Note: the PDK is modified. The flow below ran on ASAP7 with modified .lib files, in which the cells' delays, pin capacitances and power were randomly rescaled. The results are therefore not those of the original ASAP7. The other PDK files (.lef, .gds, wire RC) are unchanged.

File: config.mk
export PLATFORM = asap7
export DESIGN_NAME = param_register_file
export DESIGN_NICKNAME = d
export VERILOG_FILES = /design/src/rtl/param_register_file.sv
export SDC_FILE = /design/constraint.sdc
export NUM_CORES = 2
export LEC_CHECK = 0
export ABC_AREA = 1
export ABC_CLOCK_PERIOD_IN_PS = 260
export BC_NLDM_LIB_FILES = /design/modified/asap7sc7p5t_AO_RVT_FF_nldm_211120.lib /design/modified/asap7sc7p5t_INVBUF_RVT_FF_nldm_220122.lib /design/modified/asap7sc7p5t_OA_RVT_FF_nldm_211120.lib /design/modified/asap7sc7p5t_SIMPLE_RVT_FF_nldm_211120.lib /design/modified/asap7sc7p5t_SEQ_RVT_FF_nldm_220123.lib
export BUFFER_PORTS_ARGS = -buffer_cell BUFx2_ASAP7_75t_R
export CAP_MARGIN = 20
export CORE_MARGIN = 3
export CORE_UTILIZATION = 40
export CORNER = BC
export DETAILED_ROUTE_END_ITERATION = 10
export PLACE_DENSITY = 0.63
export SETUP_SLACK_MARGIN = 2.0
export SLEW_MARGIN = 5
export SYNTH_ARGS = -nofsm -noshare
export SYNTH_HDL_FRONTEND = slang
export SYNTH_SLANG_ARGS = --single-unit
File: constraint.sdc
# times in ps, capacitances in fF
create_clock -name Clk -period 260 [get_ports Clk]
set_clock_uncertainty 15 [all_clocks]
set_input_delay 39 -clock Clk [delete_from_list [all_inputs] [get_ports Clk]]
set_output_delay 39 -clock Clk [all_outputs]
set_load 5 [all_outputs]
File: src/rtl/param_register_file.sv
// Parametrised register file: three combinational read ports, two write ports, PC in top register.
// Optional read forwarding of next-edge values when PARAM_REGFILE_BYPASS_EN is defined.

module param_register_file_lane #(
  parameter int             WIDTH = 32,
  parameter int             AW    = 4,
  parameter logic [AW-1:0]  IDX   = '0,
  parameter bit             IS_PC = 1'b0
) (
  input  logic [WIDTH-1:0] q_i,
  input  logic [AW-1:0]    RW0,
  input  logic [WIDTH-1:0] PW0,
  input  logic             LE0,
  input  logic [AW-1:0]    RW1,
  input  logic [WIDTH-1:0] PW1,
  input  logic             LE1,
  input  logic [WIDTH-1:0] PC,
  input  logic             PC_LE,
  output logic [WIDTH-1:0] d_o
);
  logic sel0, sel1, selpc;

  // Enables gate the address compare so X on an idle port never selects data.
  assign sel0  = LE0 && (RW0 == IDX);
  assign sel1  = LE1 && (RW1 == IDX);
  assign selpc = IS_PC && PC_LE;

  always_comb begin
    d_o = q_i;
    if (sel0)       d_o = PW0;
    else if (sel1)  d_o = PW1;
    else if (selpc) d_o = PC;
  end
endmodule

module param_register_file #(
  parameter  int WIDTH = 32,
  parameter  int NREGS = 16,
  localparam int AW    = $clog2(NREGS)
) (
  input  logic             Clk,
  input  logic             Rst,
  input  logic [AW-1:0]    RA,
  input  logic [AW-1:0]    RB,
  input  logic [AW-1:0]    RD,
  output logic [WIDTH-1:0] PA,
  output logic [WIDTH-1:0] PB,
  output logic [WIDTH-1:0] PD,
  input  logic [AW-1:0]    RW0,
  input  logic [WIDTH-1:0] PW0,
  input  logic             LE0,
  input  logic [AW-1:0]    RW1,
  input  logic [WIDTH-1:0] PW1,
  input  logic             LE1,
  input  logic [WIDTH-1:0] PC,
  input  logic             PC_LE
);
  logic [NREGS-1:0][WIDTH-1:0] regs_q, regs_d, rd_data;

  if (NREGS < 4 || (NREGS & (NREGS - 1)) != 0) begin : g_bad_nregs
    $error("param_register_file: NREGS must be a power of two and >= 4");
  end

  for (genvar i = 0; i < NREGS; i++) begin : g_lane
    param_register_file_lane #(
      .WIDTH (WIDTH),
      .AW    (AW),
      .IDX   (AW'(i)),
      .IS_PC (i == NREGS - 1)
    ) u_lane (
      .q_i   (regs_q[i]),
      .RW0   (RW0),
      .PW0   (PW0),
      .LE0   (LE0),
      .RW1   (RW1),
      .PW1   (PW1),
      .LE1   (LE1),
      .PC    (PC),
      .PC_LE (PC_LE),
      .d_o   (regs_d[i])
    );
  end

  always_ff @(posedge Clk) begin
    if (Rst) regs_q <= '0;
    else     regs_q <= regs_d;
  end

`ifdef PARAM_REGFILE_BYPASS_EN
  // Next-state equals stored value for untouched registers, so forwarding is a whole-array select.
  assign rd_data = Rst ? regs_q : regs_d;
`else
  assign rd_data = regs_q;
`endif

  assign PA = rd_data[RA];
  assign PB = rd_data[RB];
  assign PD = rd_data[RD];
endmodule
File: asap7_excerpts/config.mk
# Excerpt of asap7/config.mk
# The design's config.mk overrides what is set with ?=.
export DONT_USE_CELLS          = *x1p*_ASAP7* *xp*_ASAP7*
export DONT_USE_CELLS          += SDF* ICG*
export IO_PLACER_H             ?= M4
export IO_PLACER_V             ?= M5
export PLACE_DENSITY ?= 0.60
export MIN_ROUTING_LAYER       ?= M2
export MIN_CLK_ROUTING_LAYER   ?= M4
export MAX_ROUTING_LAYER       ?= M7
File: asap7_excerpts/tech.lef
# Excerpt of asap7/lef/asap7_tech_1x_201209.lef
LAYER M1
  TYPE ROUTING ;
  DIRECTION VERTICAL ;
  PITCH 0.036 ;
  WIDTH 0.018 ;
END M1
LAYER M2
  TYPE ROUTING ;
  DIRECTION HORIZONTAL ;
  WIDTH 0.018 ;
  PITCH 0.045 0.036 ;
END M2
LAYER M3
  TYPE ROUTING ;
  DIRECTION VERTICAL ;
  PITCH 0.036 ;
  WIDTH 0.018 ;
END M3
LAYER M4
  TYPE ROUTING ;
  DIRECTION HORIZONTAL ;
  PITCH 0.048 ;
  WIDTH 0.024 ;
END M4
LAYER M5
  TYPE ROUTING ;
  DIRECTION VERTICAL ;
  PITCH 0.048 ;
  WIDTH 0.024 ;
END M5
LAYER M6
  TYPE ROUTING ;
  DIRECTION HORIZONTAL ;
  PITCH 0.064 ;
  WIDTH 0.032 ;
END M6
LAYER M7
  TYPE ROUTING ;
  DIRECTION VERTICAL ;
  PITCH 0.064 ;
  WIDTH 0.032 ;
  TYPE ROUTING ;
  DIRECTION VERTICAL ;
END M7
# Excerpt of asap7/lef/asap7sc7p5t_28_R_1x_220121a.lef
SITE asap7sc7p5t
  CLASS CORE ;
  SIZE 0.054 BY 0.270 ;
END asap7sc7p5t
File: asap7_excerpts/setRC.tcl
# Excerpt of asap7/setRC.tcl
# kohm/um and fF/um, for estimates until the routed wires are extracted.
set_layer_rc -layer M2 -resistance 4.62311E-02 -capacitance 1.84542E-01
set_layer_rc -layer M3 -resistance 3.63251E-02 -capacitance 1.53955E-01
set_layer_rc -layer M4 -resistance 2.03083E-02 -capacitance 1.89434E-01
set_layer_rc -layer M5 -resistance 1.93005E-02 -capacitance 1.71593E-01
set_layer_rc -layer M6 -resistance 1.18619E-02 -capacitance 1.76146E-01
set_layer_rc -layer M7 -resistance 1.25311E-02 -capacitance 1.47030E-01
set_wire_rc -signal -resistance 3.23151E-02 -capacitance 1.73323E-01
set_wire_rc -clock -resistance 5.13971E-02 -capacitance 1.44549E-01
File: asap7_excerpts/modified/cells.lib
/* Modified .lib (not the original ASAP7 values) */
/* Excerpt of the modified library that the flow read. It holds, for a selection of cell families,
   the type with the most total area after synthesis. It also covers part of the worst setup path
   after synthesis. Delay tables are given for some arcs of that path, cut to the rows and columns
   near its slews and loads. Where several tables fit an arc's edges, the slowest sets its delay;
   tables that set no delay on this path are left out. The other tables are samples, cut to their
   first index points. All files have the units and conditions of the first. Everything else is left
   out. */
/* /design/modified/asap7sc7p5t_AO_RVT_FF_nldm_211120.lib (modified) */
library (asap7sc7p5t_AO_RVT_FF_nldm_211120) {
  delay_model : table_lookup;
  capacitive_load_unit (1,ff);
  leakage_power_unit : "1pW";
  time_unit : "1ps";
  voltage_unit : "1V";
  input_threshold_pct_fall : 50;
  input_threshold_pct_rise : 50;
  nom_voltage : 0.77;
  output_threshold_pct_fall : 50;
  output_threshold_pct_rise : 50;
  slew_lower_threshold_pct_fall : 10;
  slew_lower_threshold_pct_rise : 10;
  slew_upper_threshold_pct_fall : 90;
  slew_upper_threshold_pct_rise : 90;
  lu_table_template (delay_template_7x7_x1) {
    variable_1 : input_net_transition;
    variable_2 : total_output_net_capacitance;
  }
  power_lut_template (power_template_7x7_x1) {
    variable_1 : input_transition_time;
    variable_2 : total_output_net_capacitance;
  }
  cell (AOI21x1_ASAP7_75t_R) {
    area : 0.11664;
    leakage_power () {
      value : 113.918;
    }
    pin (Y) {
      direction : output;
      function : "(!A1 * !B) + (!A2 * !B)";
      max_capacitance : 23.04;
      timing () {
        related_pin : "A2";
        timing_sense : negative_unate;
        timing_type : combinational;
        cell_rise (delay_template_7x7_x1) {
          index_1 ("10, 20");
          index_2 ("0.72, 1.44");
          values ( \
            "5.7918, 7.03745", \
            "6.98577, 8.42497" \
          );
        }
      }
      internal_power () {
        related_pin : "B";
        when : "(!A1 * !A2)";
        rise_power (power_template_7x7_x1) {
          index_1 ("5, 10, 20");
          index_2 ("0.36, 0.72, 1.44");
          values ( \
            "0.207872, 0.210932, 0.214113", \
            "0.204374, 0.206072, 0.209067", \
            "0.207091, 0.207698, 0.208788" \
          );
        }
      }
    }
    pin (A1) {
      direction : input;
      capacitance : 1.36377;
      rise_capacitance : 1.34561;
      fall_capacitance : 1.36377;
    }
    pin (A2) {
      direction : input;
      capacitance : 1.19875;
      rise_capacitance : 1.19772;
      fall_capacitance : 1.19875;
    }
    pin (B) {
      direction : input;
      capacitance : 1.36578;
      rise_capacitance : 1.36578;
      fall_capacitance : 1.36304;
    }
  }
}
/* /design/modified/asap7sc7p5t_INVBUF_RVT_FF_nldm_220122.lib (modified) */
library (asap7sc7p5t_INVBUF_RVT_FF_nldm_211120) {
  lu_table_template (delay_template_7x7_x1) {
    variable_1 : input_net_transition;
    variable_2 : total_output_net_capacitance;
  }
  cell (BUFx2_ASAP7_75t_R) {
    area : 0.0729;
    leakage_power () {
      value : 83.4995;
    }
    pin (Y) {
      direction : output;
      function : "A";
      max_capacitance : 92.16;
      timing () {
        related_pin : "A";
        timing_sense : positive_unate;
        timing_type : combinational;
        cell_rise (delay_template_7x7_x1) {
          index_1 ("5, 10");
          index_2 ("2.88, 5.76, 11.52, 23.04");
          values ( \
            "10.2991, 13.0879, 18.3647, 28.738", \
            "11.3437, 14.1341, 19.41, 29.7805" \
          );
        }
        cell_fall (delay_template_7x7_x1) {
          index_1 ("5, 10, 20, 40");
          index_2 ("2.88, 5.76, 11.52, 23.04");
          values ( \
            "10.6117, 13.2063, 17.9268, 27.0788", \
            "11.7267, 14.3013, 19.0204, 28.1825", \
            "13.858, 16.4344, 21.1249, 30.2819", \
            "17.179, 19.8434, 24.5954, 33.7641" \
          );
        }
      }
    }
    pin (A) {
      direction : input;
      capacitance : 0.530879;
      rise_capacitance : 0.530879;
      fall_capacitance : 0.53057;
    }
  }
  cell (BUFx3_ASAP7_75t_R) {
    area : 0.08748;
    pin (Y) {
      direction : output;
      function : "A";
      max_capacitance : 92.16;
      timing () {
        related_pin : "A";
        timing_sense : positive_unate;
        timing_type : combinational;
        cell_fall (delay_template_7x7_x1) {
          index_1 ("10, 20, 40");
          index_2 ("11.52, 23.04");
          values ( \
            "15.5788, 21.7599", \
            "17.6857, 23.8619", \
            "21.0363, 27.2418" \
          );
        }
      }
    }
    pin (A) {
      direction : input;
      capacitance : 0.638032;
      rise_capacitance : 0.637897;
      fall_capacitance : 0.638032;
    }
  }
  cell (INVx1_ASAP7_75t_R) {
    area : 0.04374;
    leakage_power () {
      value : 44.0319;
    }
    pin (Y) {
      direction : output;
      function : "!A";
      max_capacitance : 46.08;
    }
    pin (A) {
      direction : input;
      capacitance : 0.587996;
      rise_capacitance : 0.587963;
      fall_capacitance : 0.587996;
    }
  }
  cell (INVx2_ASAP7_75t_R) {
    area : 0.05832;
    pin (Y) {
      direction : output;
      function : "!A";
      max_capacitance : 92.16;
      timing () {
        related_pin : "A";
        timing_sense : negative_unate;
        timing_type : combinational;
        cell_fall (delay_template_7x7_x1) {
          index_1 ("5, 10, 20");
          index_2 ("2.88, 5.76");
          values ( \
            "6.63873, 10.2603", \
            "8.23928, 11.9376", \
            "10.5348, 15.1416" \
          );
        }
      }
    }
    pin (A) {
      direction : input;
      capacitance : 1.13559;
      rise_capacitance : 1.13476;
      fall_capacitance : 1.13559;
    }
  }
}
/* /design/modified/asap7sc7p5t_OA_RVT_FF_nldm_211120.lib (modified) */
library (asap7sc7p5t_OA_RVT_FF_nldm_211120) {
  lu_table_template (delay_template_7x7_x1) {
    variable_1 : input_net_transition;
    variable_2 : total_output_net_capacitance;
  }
  power_lut_template (power_template_7x7_x1) {
    variable_1 : input_transition_time;
    variable_2 : total_output_net_capacitance;
  }
  cell (OAI21x1_ASAP7_75t_R) {
    area : 0.11664;
    leakage_power () {
      value : 98.9006;
    }
    pin (Y) {
      direction : output;
      function : "(!A1 * !A2) + (!B)";
      max_capacitance : 46.08;
      internal_power () {
        related_pin : "B";
        when : "(!A1 * A2)";
        rise_power (power_template_7x7_x1) {
          index_1 ("5, 10");
          index_2 ("0.72, 1.44");
          values ( \
            "0.434881, 0.44329", \
            "0.424807, 0.429881" \
          );
        }
      }
    }
    pin (A1) {
      direction : input;
      capacitance : 1.31356;
      rise_capacitance : 1.31356;
      fall_capacitance : 1.29842;
    }
    pin (A2) {
      direction : input;
      capacitance : 1.14366;
      rise_capacitance : 1.14227;
      fall_capacitance : 1.14366;
    }
    pin (B) {
      direction : input;
      capacitance : 1.46162;
      rise_capacitance : 1.46097;
      fall_capacitance : 1.46162;
    }
  }
  cell (OAI22x1_ASAP7_75t_R) {
    area : 0.1458;
    pin (Y) {
      direction : output;
      function : "(!A1 * !A2) + (!B1 * !B2)";
      max_capacitance : 46.08;
      timing () {
        related_pin : "B2";
        timing_sense : negative_unate;
        timing_type : combinational;
        when : "(A1 * A2 * !B1)";
        cell_rise (delay_template_7x7_x1) {
          index_1 ("10, 20");
          index_2 ("1.44, 2.88, 5.76");
          values ( \
            "8.96717, 11.6678, 16.9479", \
            "11.2191, 13.9188, 19.23" \
          );
        }
      }
    }
    pin (A1) {
      direction : input;
      capacitance : 1.2695;
      rise_capacitance : 1.25217;
      fall_capacitance : 1.2695;
    }
    pin (A2) {
      direction : input;
      capacitance : 1.4153;
      rise_capacitance : 1.4153;
      fall_capacitance : 1.41428;
    }
    pin (B1) {
      direction : input;
      capacitance : 1.17065;
      rise_capacitance : 1.16919;
      fall_capacitance : 1.17065;
    }
    pin (B2) {
      direction : input;
      capacitance : 1.32422;
      rise_capacitance : 1.32422;
      fall_capacitance : 1.30678;
    }
  }
}
/* /design/modified/asap7sc7p5t_SIMPLE_RVT_FF_nldm_211120.lib (modified) */
library (asap7sc7p5t_SIMPLE_RVT_FF_nldm_250407) {
  lu_table_template (delay_template_7x7) {
    variable_1 : input_net_transition;
    variable_2 : total_output_net_capacitance;
  }
  cell (AND3x1_ASAP7_75t_R) {
    area : 0.08748;
    cell_leakage_power : 46.4273;
    leakage_power () {
      value : 46.4273;
    }
    pin (Y) {
      direction : output;
      function : "(A * B * C)";
      max_capacitance : 46.08;
      timing () {
        related_pin : "A";
        timing_sense : positive_unate;
        timing_type : combinational;
        cell_rise (delay_template_7x7) {
          index_1 ("5, 10");
          index_2 ("0.72, 1.44");
          values ( \
            "11.7051, 13.6075", \
            "12.6383, 14.5301" \
          );
        }
      }
    }
    pin (A) {
      direction : input;
      capacitance : 0.666388;
      rise_capacitance : 0.66547;
      fall_capacitance : 0.666388;
    }
    pin (B) {
      direction : input;
      capacitance : 0.624696;
      rise_capacitance : 0.624696;
      fall_capacitance : 0.613302;
    }
    pin (C) {
      direction : input;
      capacitance : 0.658325;
      rise_capacitance : 0.658325;
      fall_capacitance : 0.646148;
    }
  }
  cell (NAND2x1_ASAP7_75t_R) {
    area : 0.08748;
    cell_leakage_power : 75.9437;
    leakage_power () {
      value : 75.9437;
    }
    pin (Y) {
      direction : output;
      function : "(!A) + (!B)";
      max_capacitance : 46.08;
      timing () {
        related_pin : "A";
        timing_sense : negative_unate;
        timing_type : combinational;
        cell_rise (delay_template_7x7) {
          index_1 ("5, 10, 20");
          index_2 ("0.72, 1.44");
          values ( \
            "7.91004, 9.95234", \
            "9.58186, 11.6364", \
            "12.5402, 14.9847" \
          );
        }
      }
    }
    pin (A) {
      direction : input;
      capacitance : 1.0574;
      rise_capacitance : 1.0574;
      fall_capacitance : 1.0244;
    }
    pin (B) {
      direction : input;
      capacitance : 1.05894;
      rise_capacitance : 1.05736;
      fall_capacitance : 1.05894;
    }
  }
  cell (NOR2x1_ASAP7_75t_R) {
    area : 0.08748;
    cell_leakage_power : 51.3776;
    leakage_power () {
      value : 51.3776;
    }
    pin (Y) {
      direction : output;
      function : "(!A * !B)";
      max_capacitance : 46.08;
      timing () {
        related_pin : "A";
        timing_sense : negative_unate;
        timing_type : combinational;
        cell_rise (delay_template_7x7) {
          index_1 ("5, 10, 20");
          index_2 ("0.72, 1.44, 2.88");
          values ( \
            "5.21697, 6.66946, 9.51034", \
            "6.15405, 7.6529, 10.508", \
            "7.36131, 9.14835, 12.3208" \
          );
        }
      }
    }
    pin (A) {
      direction : input;
      capacitance : 1.03497;
      rise_capacitance : 1.00011;
      fall_capacitance : 1.03497;
    }
    pin (B) {
      direction : input;
      capacitance : 1.04898;
      rise_capacitance : 1.04898;
      fall_capacitance : 1.04712;
    }
  }
}
/* /design/modified/asap7sc7p5t_SEQ_RVT_FF_nldm_220123.lib (modified) */
library (asap7sc7p5t_SEQ_RVT_FF_nldm_220123) {
  lu_table_template (delay_template_7x7) {
    variable_1 : input_net_transition;
    variable_2 : total_output_net_capacitance;
  }
  power_lut_template (passive_power_template_7x1) {
    variable_1 : input_transition_time;
  }
  cell (DFFHQNx1_ASAP7_75t_R) {
    area : 0.2916;
    leakage_power () {
      value : 147.684;
    }
    pin (QN) {
      direction : output;
      function : "IQN";
      max_capacitance : 46.08;
      timing () {
        related_pin : "CLK";
        timing_sense : non_unate;
        timing_type : rising_edge;
        cell_rise (delay_template_7x7) {
          index_1 ("5, 10, 20");
          index_2 ("0.72, 1.44");
          values ( \
            "23.966, 26.3312", \
            "25.0827, 27.4197", \
            "26.9031, 29.2697" \
          );
        }
      }
    }
    pin (CLK) {
      direction : input;
      capacitance : 0.568991;
      rise_capacitance : 0.564019;
      fall_capacitance : 0.568991;
      internal_power () {
        when : "(!D * !QN)";
        fall_power (passive_power_template_7x1) {
          index_1 ("5, 10, 20");
          values ( \
            "0.452562, 0.448909, 0.445657" \
          );
        }
      }
    }
    pin (D) {
      direction : input;
      capacitance : 0.677272;
      rise_capacitance : 0.677272;
      fall_capacitance : 0.674989;
    }
    ff (IQN,IQNN) {
      clocked_on : "CLK";
      next_state : "!D";
    }
  }
}
Results with the modified .lib:
* Word level (Yosys, flattened, before mapping)
Index checks and enable logic that the tools add are counted.
Storage, ports and cells: bits in registers 512, bits in read-only memories 0, memory bits (writable) 0, bits in latches 0, memories 0, word-level logic and storage cells 138, output and inout port bits 96, bits of input ports 121
Operators by class: add/subtract/negate cells 0, equality and inequality tests 30, $lt $le $gt $ge 3, shift operators 0, bitwise logic cells 0, reductions and logical operators 50, multiplexer cells 39, multiply operators 0, div/mod/pow operators 0
Operators by type and width (count):
- $mux W32 | 36
- $bmux W32 S4 | 3
- $eq A4 B4 Y1 const B | 16
- $eq A4 B3 Y1 const B | 8
- $logic_and A1 B1 Y1 | 32
- $reduce_bool A2 Y1 | 15
- $eq A4 B2 Y1 const B | 4
- $lt A4 B5 Y1 const B | 3
- $eq A4 B1 Y1 const B | 2
- $logic_not A4 Y1 | 2
- $reduce_bool A3 Y1 | 1

* Logic depth before layout (Yosys ltp)
word-level depth 4, gate-level depth with buffers 9

* Cells and area by module
Synthesis repeated with hierarchy kept, for this count alone.
Second synthesis, totals: cells, all modules 7878, area total of the unflattened synthesis 837.023 um^2
By module, submodules not included:
- param_register_file | sequential area each 149.299 um^2, area each 532.010 um^2, instances 1, cells each 4833
- param_register_file_lane at g_lane[10].u_lane ... | sequential area each 0.000 um^2, area each 18.633 um^2, instances 6, cells each 183
- param_register_file_lane at g_lane[1].u_lane ... | sequential area each 0.000 um^2, area each 18.764 um^2, instances 4, cells each 185
- param_register_file_lane at g_lane[11].u_lane ... | sequential area each 0.000 um^2, area each 17.875 um^2, instances 4, cells each 184
- param_register_file_lane at g_lane[15].u_lane | sequential area each 0.000 um^2, area each 25.078 um^2, instances 1, cells each 255
- param_register_file_lane at g_lane[0].u_lane | sequential area each 0.000 um^2, area each 21.578 um^2, instances 1, cells each 216

* Least setup slack after synthesis
Ideal clock, no wire load.
path type input-to-output, from input RB[0], to output PB[22], slack 67.6 ps, data arrival time 138.4 ps, stages on the path 8, cells stage by stage BUFx2 > INVx2 > BUFx2 > BUFx2 > BUFx3 > AOI21x1 > OAI21x1 > OAI22x1
On the way: longest elaborated chain between the ends 2
Ends and longest elaborated chain:
- start, declared | RTL line 44 | input logic [AW-1:0] RB,
- $bmux W32 S4 | RTL line 97 | assign PB = rd_data[RB];
- $mux W32 (implied by the code) | RTL line 97
- end, declared | RTL line 47 | output logic [WIDTH-1:0] PB,
Every way passes these cells. The select of a mux whose other input is x is not followed.

* Worst setup path in the final report
from input RA[2], to output PA[4]
On the way: longest elaborated chain between the ends 2
Ends and longest elaborated chain:
- start, declared | RTL line 43 | input logic [AW-1:0] RA,
- $bmux W32 S4 | RTL line 96 | assign PA = rd_data[RA];
- $mux W32 (implied by the code) | RTL line 96
- end, declared | RTL line 46 | output logic [WIDTH-1:0] PA,
Every way passes these cells. The select of a mux whose other input is x is not followed.

* The excerpt's cells in the synthesized netlist
Instances and area:
- DFFHQNx1 | count 512, area 149.299 um^2
- AOI21x1 | count 1109, area 129.354 um^2
- OAI21x1 | count 898, area 104.743 um^2
- BUFx2 | count 638, area 46.510 um^2
- NAND2x1 | count 524, area 45.840 um^2
- NOR2x1 | count 399, area 34.905 um^2
- AND3x1 | count 378, area 33.067 um^2
- INVx1 | count 462, area 20.208 um^2
- OAI22x1 | count 128, area 18.662 um^2
- BUFx3 | count 71, area 6.211 um^2
- INVx2 | count 9, area 0.525 um^2
- other types (16) | count 1566, area 152.230 um^2
- total | count 6694, area 741.553 um^2

* Cell delays on the worst setup path before layout
Ideal clock, no wire load.
Start of the path: path type input-to-output, arrival at the input port 39.0 ps
Arcs:
- BUFx2 | timing arc A->Y, transitions rise->rise, slew at the input 0.0 ps, fanout 10, load 5.91 fF, arc delay 12.2 ps
- INVx2 | timing arc A->Y, transitions rise->fall, slew at the input 13.9 ps, fanout 8, load 4.24 fF, arc delay 11.0 ps
- BUFx2 | timing arc A->Y, transitions fall->fall, slew at the input 14.3 ps, fanout 10, load 5.93 fF, arc delay 15.4 ps
- BUFx2 | timing arc A->Y, transitions fall->fall, slew at the input 12.1 ps, fanout 10, load 6.55 fF, arc delay 15.4 ps
- BUFx3 | timing arc A->Y, transitions fall->fall, slew at the input 13.1 ps, fanout 10, load 11.99 fF, arc delay 16.5 ps
- AOI21x1 | timing arc A2->Y, transitions fall->rise, slew at the input 15.5 ps, fanout 1, load 1.14 fF, arc delay 7.2 ps
- OAI21x1 | timing arc A2->Y, transitions rise->fall, slew at the input 9.1 ps, fanout 1, load 1.31 fF, arc delay 5.9 ps
- OAI22x1 | timing arc B2->Y, transitions fall->rise, slew at the input 11.3 ps, fanout 1, load 5.00 fF, arc delay 15.9 ps
At the end point: data arrival time 138.4 ps, required time 206.0 ps, slack 67.6 ps

Results with the modified .lib:
==> out/metrics.cfg <==
[floorplanning]
die_height_um = 49.1
die_area_um2 = 2410
rows = 158
io_pins = 217
fp.coreArea_um2 = 1830
die_w_um = 49.1
initial_utilization = 0.404

[yosys]
synth-xor-area-share = 0
ys_seq_area_frac = 0.201
synth_comb_area_leader = compound AO/OA/AOI/OAI gates
post_synth_main_area_contributors = DFFHQNx1 (20%), AOI21x1 (17%), OAI21x1 (14%)
ys_ff_latch = 512
syn_inst = 6694
synth_fa_ha_area_frac = 0
synth_warnings = 1
yosysTopAreaCellShare = 0.201
syn_area_um2 = 742
synth_compound_area_frac = 0.513
synth.distinct_cells = 27
yosysTopAreaCell = DFFHQNx1
syn_nets = 6815
yosys.area_share.simple = 0.178
syn_avg_cell_area_um2 = 0.111

[routing]
drcViolationCount = 0
viasPerCell = 9.46
wl_m4_um = 4930
routed-via-count = 67674
dr.pass1.iters = 6
drt_iter0_markers = 1192
m2_length_um = 8960
wl_per_cell_um = 4.08
wirelength_um = 29200
m3_length_um = 13800
antenna_left = 0

[layout]
largest_reg_flops = 512
layout.nets = 6861
fillerInstances = 9338
diodes = 0
areaGrowthSynthToFinish_pct = 5.41
layout-drive-gt1-share = 0.205
stdcell_count = 7157
mostFrequentLayoutCells = AOI21x1 (1109), AO21x1 (902), OAI21x1 (898), NAND2x1 (523), DFFHQNx1 (512)
multi_input_area_um2 = 513
final_common_cell = AOI21x1
ff_latch_area_um2 = 149

[cts]
cts_setup_buffers = 0
clk_pin_slew_ps = 14
clockRootBuffer = BUFx16f
cts.sinks = 512
clk_path_buf_depth = 3
htree_levels = 2
cts_tree = built
clk-insertion-delay-late_ps = 46
cts_buffers = 34

[run]
maxCapViolCount = 0

[sta]
rsz0062_at_grt = no
fin_ws_ps = -10.3
fin_crit_ps = 270
finalHoldViolCount = 0
max_freq_mhz = 3700
maxSlewHeadroom = 0.102
tightest_slew_ps = 287
setup_viol = 7
period_share = 1.04
slew_viol_final = 0

[setup_path]
crit_path_end_kind = output pin
critPathKind = input port to output pin
path_cells = BUFx2 -> BUFx6f -> AO21x1 -> NOR2x1 -> OAI22x1 -> BUFx2
cp_slowest_stage_delay_ps = 29
crit_required_ps = 206
cp_common_cell = BUFx2
critPathSlowestCell = AO21x1
critPathLaunchType = input port
arrival_ps = 216
crit_fanout = 50

[global_route]
grt_pass1_wl_um = 40200
gr-total-overflow = 0
grt_pass1_vias = 57639
grt_max_degree = 77
gr-usage-all-layers = 0.138

[place]
gp_congestion = 0.646
io_buffer_count = 216
place_ws_ps = 18.3
dp_hpwl_um = 20400
dp_cells = 6960

[power]
leakagePower_nw = 498
irDropWorstVdd_uv = 6210
p_int_mw = 4.93
report.power.total_mw = 8.37
p_seq_frac = 0.246
pwr-share-clk = 0.402
pwr-share-comb = 0.351
p_per_area_nw_per_um2 = 10700
netSwitchingFraction = 0.411
power.switching_mw = 3.44

[status]
status = finished with violations
violations = negative setup slack

[min_path]
min_path_type = input port to register

## layer usage
metal,up-vias,global-route usage,part of all wire
M1,23046,-,-
M3,6601,0.277,0.47
M5,24,0.0431,0.050
M6,2,0.000627,0.00099
M2,37190,0.296,0.31
M7,-,0.0000683,0.00014
M4,811,0.0562,0.17
## path summary, 6_finish.rpt
path                          endpoint                       from  slack (ps)  cells after the start
min          rd_data[501]$_SDFFE_PP0P_                     PC[21]           4                      5
max                              PA[4]                      RA[2]         -10                      6
max reg2reg  rd_data[186]$_SDFFE_PP0P_  rd_data[186]$_SDFFE_PP0P_         168                      3
min reg2reg  rd_data[218]$_SDFFE_PP0P_  rd_data[218]$_SDFFE_PP0P_          18                      2
## cells in the mapped netlist
| library cell | instances |
|---|---|
| AO31x2 | 32 |
| OAI22x1 | 128 |
| NAND2x1 | 524 |
| INVx4 | 2 |
| AND4x1 | 24 |
| INVx1 | 462 |
| AOI22x1 | 46 |
| BUFx3 | 71 |
| BUFx4 | 2 |
| AOI21x1 | 1109 |
| BUFx4f | 22 |
| BUFx5 | 1 |
| OA21x2 | 340 |
| INVx2 | 9 |
| OAI21x1 | 898 |
| AND2x2 | 159 |
| NOR2x2 | 3 |
| BUFx6f | 20 |
| AND3x1 | 378 |
| NOR2x1 | 399 |
| NOR3x2 | 2 |
| BUFx2 | 638 |
| AND2x4 | 2 |
| DFFHQNx1 | 512 |
| INVx3 | 7 |
| NAND2x2 | 2 |
| AO21x1 | 902 |
## power by group through the flow
stage	clock (mW)	combinational [mW]	sequential [mW]
after global placement	0	2.82	2.11
final	3.37	2.94	2.06
after global routing	3.41	3.02	2.06
after detailed placement	0	2.83	2.11
after CTS	3.33	2.89	2.07
after floorplan	0	2.26	2.07
## worst max-delay path, delay by kind of cell
kind            cells  cell delay, ps
compound gates      2              38
simple gates        1               7
buf+inv             3              39
## layout make-up
| class | instances | area share |
|---|---|---|
| Sequential cell | 512 | 0.191 |
| Clock inverter | 20 | 0.00205 |
| Inverter | 480 | 0.0278 |
| Multi-Input combinational cell | 4948 | 0.656 |
| Timing Repair Buffer | 764 | 0.0887 |
| Clock buffer | 37 | 0.0200 |
| Tap cell | 396 | 0.0148 |
## logic make-up after synthesis
| family | Yosys count |
|---|---|
| simple gates | 1493 |
| flops | 512 |
| compound gates | 3455 |
| buf+inv | 1234 |
## per-stage QoR
step / TNS (ps) / area (µm²) / utilization / hold WS, ps
after detailed placement: 0 / 754 / 0.411 / 18.0
after global placement: 0 / 754 / 0.411 / 17.3
after CTS: 0 / 781 / 0.426 / 0.0534
after floorplan: 0 / 742 / - / 14.4
after global routing: 0 / 782 / 0.426 / 3.70
final: -43.8 / 782 / 0.426 / 3.73
## repair_timing
action,4_1_cts,5_1_grt
hold endpoints to repair,177,0
resized for setup,0,1
endpoints found under the setup margin,0,17
hold buffers,139,0
No activity file was read; power rests on OpenSTA's default activity.
